$ cat src/rtl/sha256_pkg.sv
// ============================================================================
// Module   : sha256_pkg
// Brief    : Shared SHA-256 schedule constants, word type, FSM states and the
//            small-sigma functions.
// Revision : 1.0
// ============================================================================
`default_nettype none

package sha256_pkg;

    localparam int c_ROUNDS = 64;
    localparam int c_WORDS  = 16;

    typedef logic [31:0] word_t;

    typedef enum logic [1:0] {
        S_IDLE = 2'd0,
        S_FILL = 2'd1,
        S_RUN  = 2'd2
    } state_t;

    function automatic word_t sigma0(input word_t x);
        return {x[6:0], x[31:7]} ^ {x[17:0], x[31:18]} ^ (x >> 3);
    endfunction

    function automatic word_t sigma1(input word_t x);
        return {x[16:0], x[31:17]} ^ {x[18:0], x[31:19]} ^ (x >> 10);
    endfunction

endpackage

`default_nettype wire

$ cat src/rtl/sha256_w_expand.sv
// ============================================================================
// Module   : sha256_w_expand
// Brief    : Combinational message-schedule step producing the next W word
//            from the sliding window taps w[0], w[1], w[9], w[14].
// Revision : 1.0
// ============================================================================
`default_nettype none

module sha256_w_expand
    import sha256_pkg::*;
(
    input  word_t i_w0,
    input  word_t i_w1,
    input  word_t i_w9,
    input  word_t i_w14,
    output word_t o_w_next
);

    assign o_w_next = sigma1(i_w14) + i_w9 + sigma0(i_w1) + i_w0;

endmodule

`default_nettype wire

$ cat src/rtl/sha256_kw_sequencer.sv
// ============================================================================
// Module   : sha256_kw_sequencer
// Brief    : Accepts a 512-bit block and streams W[t] + K[t] for t = 0..63,
//            prefetching K from an external clocked ROM one round ahead.
// Revision : 1.0
// ============================================================================
`default_nettype none

module sha256_kw_sequencer
    import sha256_pkg::*;
#(
    parameter int ROUNDS = c_ROUNDS,
    parameter int WORDS  = c_WORDS
) (
    input  logic                  i_clk,
    input  logic                  i_rst,
    input  logic                  i_blk_valid,
    input  logic [WORDS*32-1:0]   i_blk,
    output logic                  o_blk_ready,
    output logic [6:0]            o_coef_num,
    input  logic [31:0]           i_coef_value,
    output logic                  o_kw_valid,
    output logic [31:0]           o_kw,
    output logic [5:0]            o_round,
    output logic                  o_last
);

    localparam logic [5:0] c_LAST_ROUND    = 6'(ROUNDS - 1);
    // ROM address runs two rounds ahead, so it stops counting at t = ROUNDS-3.
    localparam logic [5:0] c_LAST_PREFETCH = 6'(ROUNDS - 3);

    state_t      r_state_q,     w_state_d;
    logic [6:0]  r_coef_num_q,  w_coef_num_d;
    logic [5:0]  r_t_q,         w_t_d;
    word_t       r_win_q [WORDS];
    word_t       w_win_d [WORDS];
    word_t       r_kw_q,        w_kw_d;
    logic [5:0]  r_round_q,     w_round_d;
    logic        r_kw_valid_q,  w_kw_valid_d;
    logic        r_last_q,      w_last_d;
    word_t       w_w_next;

    sha256_w_expand u_w_expand (
        .i_w0     (r_win_q[0]),
        .i_w1     (r_win_q[1]),
        .i_w9     (r_win_q[9]),
        .i_w14    (r_win_q[14]),
        .o_w_next (w_w_next)
    );

    always_comb begin
        w_state_d    = r_state_q;
        w_coef_num_d = r_coef_num_q;
        w_t_d        = r_t_q;
        w_win_d      = r_win_q;
        w_kw_d       = r_kw_q;
        w_round_d    = r_round_q;
        w_kw_valid_d = 1'b0;
        w_last_d     = 1'b0;

        case (r_state_q)
            S_IDLE: begin
                if (i_blk_valid) begin
                    for (int i = 0; i < WORDS; i++) begin
                        w_win_d[i] = i_blk[(WORDS-1-i)*32 +: 32];
                    end
                    w_coef_num_d = 7'd0;
                    w_state_d    = S_FILL;
                end
            end
            S_FILL: begin
                w_coef_num_d = r_coef_num_q + 7'd1;
                w_t_d        = 6'd0;
                w_state_d    = S_RUN;
            end
            S_RUN: begin
                w_kw_d       = r_win_q[0] + i_coef_value;
                w_round_d    = r_t_q;
                w_kw_valid_d = 1'b1;
                w_last_d     = (r_t_q == c_LAST_ROUND);
                for (int i = 0; i < WORDS-1; i++) begin
                    w_win_d[i] = r_win_q[i+1];
                end
                w_win_d[WORDS-1] = w_w_next;
                w_coef_num_d = (r_t_q <= c_LAST_PREFETCH) ? r_coef_num_q + 7'd1 : 7'd0;
                if (r_t_q == c_LAST_ROUND) begin
                    w_state_d = S_IDLE;
                end else begin
                    w_t_d = r_t_q + 6'd1;
                end
            end
            default: begin
                w_state_d = S_IDLE;
            end
        endcase
    end

    always_ff @(posedge i_clk) begin
        if (i_rst) begin
            r_state_q    <= S_IDLE;
            r_coef_num_q <= 7'd0;
            r_t_q        <= 6'd0;
            r_kw_q       <= '0;
            r_round_q    <= 6'd0;
            r_kw_valid_q <= 1'b0;
            r_last_q     <= 1'b0;
            for (int i = 0; i < WORDS; i++) begin
                r_win_q[i] <= '0;
            end
        end else begin
            r_state_q    <= w_state_d;
            r_coef_num_q <= w_coef_num_d;
            r_t_q        <= w_t_d;
            r_kw_q       <= w_kw_d;
            r_round_q    <= w_round_d;
            r_kw_valid_q <= w_kw_valid_d;
            r_last_q     <= w_last_d;
            for (int i = 0; i < WORDS; i++) begin
                r_win_q[i] <= w_win_d[i];
            end
        end
    end

    assign o_blk_ready = (r_state_q == S_IDLE) && !i_rst;
    assign o_coef_num  = r_coef_num_q;
    assign o_kw_valid  = r_kw_valid_q;
    assign o_kw        = r_kw_q;
    assign o_round     = r_round_q;
    assign o_last      = r_last_q;

endmodule

`default_nettype wire

$ cat config.mk
export PLATFORM = ihp-sg13g2
export DESIGN_NAME = sha256_kw_sequencer
export DESIGN_NICKNAME = d
export VERILOG_FILES = /design/src/rtl/sha256_pkg.sv /design/src/rtl/sha256_w_expand.sv /design/src/rtl/sha256_kw_sequencer.sv
export SDC_FILE = /design/constraint.sdc
export NUM_CORES = 2
export LEC_CHECK = 0
export ABC_CLOCK_PERIOD_IN_PS = 7200
export BUFFER_PORTS_ARGS = -buffer_cell sg13g2_buf_4
export CELL_PAD_IN_SITES_DETAIL_PLACEMENT = 1
export CELL_PAD_IN_SITES_GLOBAL_PLACEMENT = 1
export CORE_MARGIN = 22
export CORE_UTILIZATION = 45
export DETAILED_ROUTE_END_ITERATION = 12
export PLACE_DENSITY = 0.9
export RECOVER_POWER = 50
export SYNTH_ARGS = -nofsm -noshare
export SYNTH_HDL_FRONTEND = slang
export SYNTH_HIERARCHICAL = 1
export SYNTH_SLANG_ARGS = --single-unit
export TNS_END_PERCENT = 10
$ cat constraint.sdc
create_clock -name i_clk -period 7.2 [get_ports i_clk]
set_input_delay 1.08 -clock i_clk [delete_from_list [all_inputs] [get_ports i_clk]]
set_output_delay 1.08 -clock i_clk [all_outputs]
set_load 0.01 [all_outputs]
==> impl_metrics.json <==
{
  "status": "finished with violations",
  "violations": "max-fanout violations",
  "synth_area_leaders": "dfrbpq_1 43%, a21oi_1 16%, nand2_1 13%, nor2_1 7.5%, xnor2_1 6.4%",
  "grt_usage_pct": 14.4,
  "clock_latency_ns": 0.35,
  "num_tap_cells": 0,
  "dieArea_mm2": 0.180,
  "grt_max_degree": 17,
  "setup_violations": 0,
  "syn2layout_area_growth_pct": 26.0,
  "routed-via-count": 37085,
  "die_height_um": 424,
  "num_io_pins": 595,
  "use_metal3_pct": 21.2,
  "io_buffer_count": 594,
  "row_count": 100,
  "clock_skew_ns": 0.0183,
  "drv_fanout": 1,
  "routabilityCongestion": 0.579,
  "fp.dieW_um": 424,
  "place_area_mm2": 0.0779,
  "fillers": 10331,
  "ys_top_cells_by_count": "1183 x nand2_1, 1155 x a21oi_1, 668 x nor2_1",
  "cp.required_ns": 7.42,
  "nets": 6681,
  "final_area_mm2": 0.0820,
  "hold_viol_final": 0,
  "finalCriticalPeriod_ns": 4.32,
  "ys_seq_area_share_pct": 42.7,
  "h-tree-depth": 4,
  "gr-usage-metal4_pct": 0.952,
  "irDropWorstVdd_mv": 3.86,
  "grt_pass1_wl_mm": 293,
  "postRouteAntennaNets": 0,
  "tightest_slew_ns": 0.802,
  "design.core.area_mm2": 0.144,
  "clock_sinks": 567,
  "cp_max_fo": 7,
  "cp_slowest_stage_delay_ns": 0.36,
  "arrival_ns": 4.54,
  "cp_slowest_cell": "a221oi_1",
  "fmax_mhz": 231,
  "yosysMostFrequentCell": "nand2_1",
  "cts-root-buf": "buf_16",
  "hold_path_class": "reg -> reg",
  "cts_buffer_depth": 3,
  "drtIter0Drc": 2550,
  "cp-end-kind": "register",
  "busiest_layer": "Metal2",
  "cts_tree": "done",
  "ys_warn_count": 4,
  "grt_pass1_vias": 37427,
  "metal2_usage_pct": 36.9,
  "total_power_uw": 10900,
  "netlist.area_leader.share_pct": 42.7,
  "finalMaxSlewViolations": 0,
  "cp_top_family": "compound AO/OA/AOI/OAI gates",
  "synth_top_cell_by_area": "dfrbpq_1",
  "synth_cell_types": 38,
  "first_pass_iters": 5,
  "drt-vias-per-instance": 6.04,
  "worst-path-buf-inv": 1,
  "cp_common_cell": "o21ai_1",
  "syn_area_per_cell_um2": 13.5,
  "antenna_found_initial": 2,
  "cts_resized": 0,
  "fin_crit_sh_pct": 60.0,
  "wire_per_inst_um": 33.2,
  "crit_path_start_kind": "register",
  "power_density_mw_per_mm2": 133,
  "cts_setup_buffers": 0,
  "grt_setup_unrepaired": "no",
  "utilization_pct": 57.1,
  "tns_ns": 0,
  "path_clk_slew_ns": 0.03,
  "critPathKind": "reg -> reg",
  "numCtsBuffers": 88,
  "leakage_uw": 3.64,
  "grt_overflow": 0,
  "hpwl_mm": 172,
  "initial_core_util_pct": 45.3,
  "drv_cap": 0,
  "layout-drive-gt1-share_pct": 10.6,
  "ctsHoldBuffers": 0,
  "synth_flop_cell": "dfrbpq_1",
  "slew_headroom_pct": 68.0,
  "syn-cell-area_mm2": 0.0651,
  "drc": 0,
  "drt-total-wl_mm": 204,
  "synthCells": 4822,
  "ys_ff_latch": 567
}
==> metal layers <==
layer | routed length, um | share of wire (%)
Metal2 | 107000 | 53
Metal3 | 84400 | 41
Metal4 | 12200 | 6.0
Metal5 | 106 | 0.052
==> path summary, 6_finish.rpt <==
path / from / end / slack [ns] / depth (start not counted)
min: o_kw[14]$_SDFFE_PP0P_ / o_kw[14]$_SDFFE_PP0P_ / 0.30 / 2
max reg2reg: r_win_q[468]$_SDFFE_PP0P_ / r_win_q[30]$_SDFFE_PP0P_ / 2.88 / 25
min reg2reg: o_kw[14]$_SDFFE_PP0P_ / o_kw[14]$_SDFFE_PP0P_ / 0.30 / 2
max: r_win_q[468]$_SDFFE_PP0P_ / r_win_q[30]$_SDFFE_PP0P_ / 2.88 / 25
==> worst reg2reg max path, stage by stage, from the launching register on <==
cell and delay, ns:
dfrbpq_1 0.26, xnor2_1 0.19, xor2_1 0.18, xnor2_1 0.22
xnor2_1 0.14, xnor2_1 0.20, o21ai_1 0.17, buf_1 0.17
a221oi_1 0.26, a22oi_1 0.17, nor4_2 0.22, nor4_2 0.11
o21ai_1 0.29, nand2_1 0.15, nand2_2 0.09, o21ai_1 0.10
o21ai_1 0.15, nand4_1 0.15, a221oi_1 0.36, and3_1 0.19
o21ai_1 0.08, xor2_1 0.10, nand2_1 0.05, a21oi_1 0.07
a21oi_1 0.08, nor2_1 0.04
==> final cells by class <==
type / count / area [um2] / area share, %
repair buffers: 1053 / 11700 / 14.2
diodes: 2 / 10.9 / 0.0133
clock inverters: 1 / 5.44 / 0.00664
inverters: 40 / 218 / 0.266
multi-input cells: 3817 / 33800 / 41.2
flip-flops and latches: 567 / 27800 / 33.9
clock buffers: 97 / 4400 / 5.37
tie cells: 567 / 4120 / 5.02
==> kinds of logic after synthesis <==
family / Yosys count / synth area share, %
simple gates: 2107 / 24.5
compound gates: 1338 / 19.1
flops: 567 / 42.7
buf+inv: 437 / 5.35
xor+xnor: 363 / 8.10
mux: 9 / 0.251
other cells: 1 / 0.0112
==> through the flow <==
stage	setup WS [ns]	cells	hold WS, ns
after floorplan	3.83	5388	0.284
after CTS	2.99	6142	0.300
final	2.88	6144	0.297
after global placement	3.12	6044	0.277
after global routing	2.60	6143	0.307
after detailed placement	3.00	6044	0.291
==> state kept, by name, summed over array words and instances (netlist names) <==
| name | count |
|---|---|
| r_win_q | 512 |
| o_kw | 32 |
| o_coef_num | 7 |
| o_round | 6 |
| r_t_q | 6 |
| r_state_q | 2 |
| o_kw_valid | 1 |
| o_last | 1 |
==> power breakdown <==
part,internal [uW],switching (uW)
clock network,1960,1020
logic,1090,1890
registers,4720,219
==> layout by cell type (no fill, tap or decap) <==
master         count
inv_1             41
and3_1             4
buf_16            97
xnor2_1          287
o21ai_1          108
nand4_1           13
and4_1             7
mux2_1             9
a21o_1            33
a221oi_1          23
or2_1             30
tiehi            567
or3_1              5
nor2_2             1
a21oi_2            2
nand2_1         1183
or2_2              2
dlygate4sd2_1     13
a22oi_1           15
buf_1            499
nand2b_1          12
or3_2              1
nor2_1           668
buf_4            541
nand3b_1           4
and2_1            53
dfrbpq_1         567
nand3_1           53
nor4_2             3
xor2_1            76
or4_1              2
nor4_1             6
nor3_1            47
antennanp          2
nand2_2            4
nor2b_1            9
a21oi_1         1157
(Power assumes the default switching activity.)
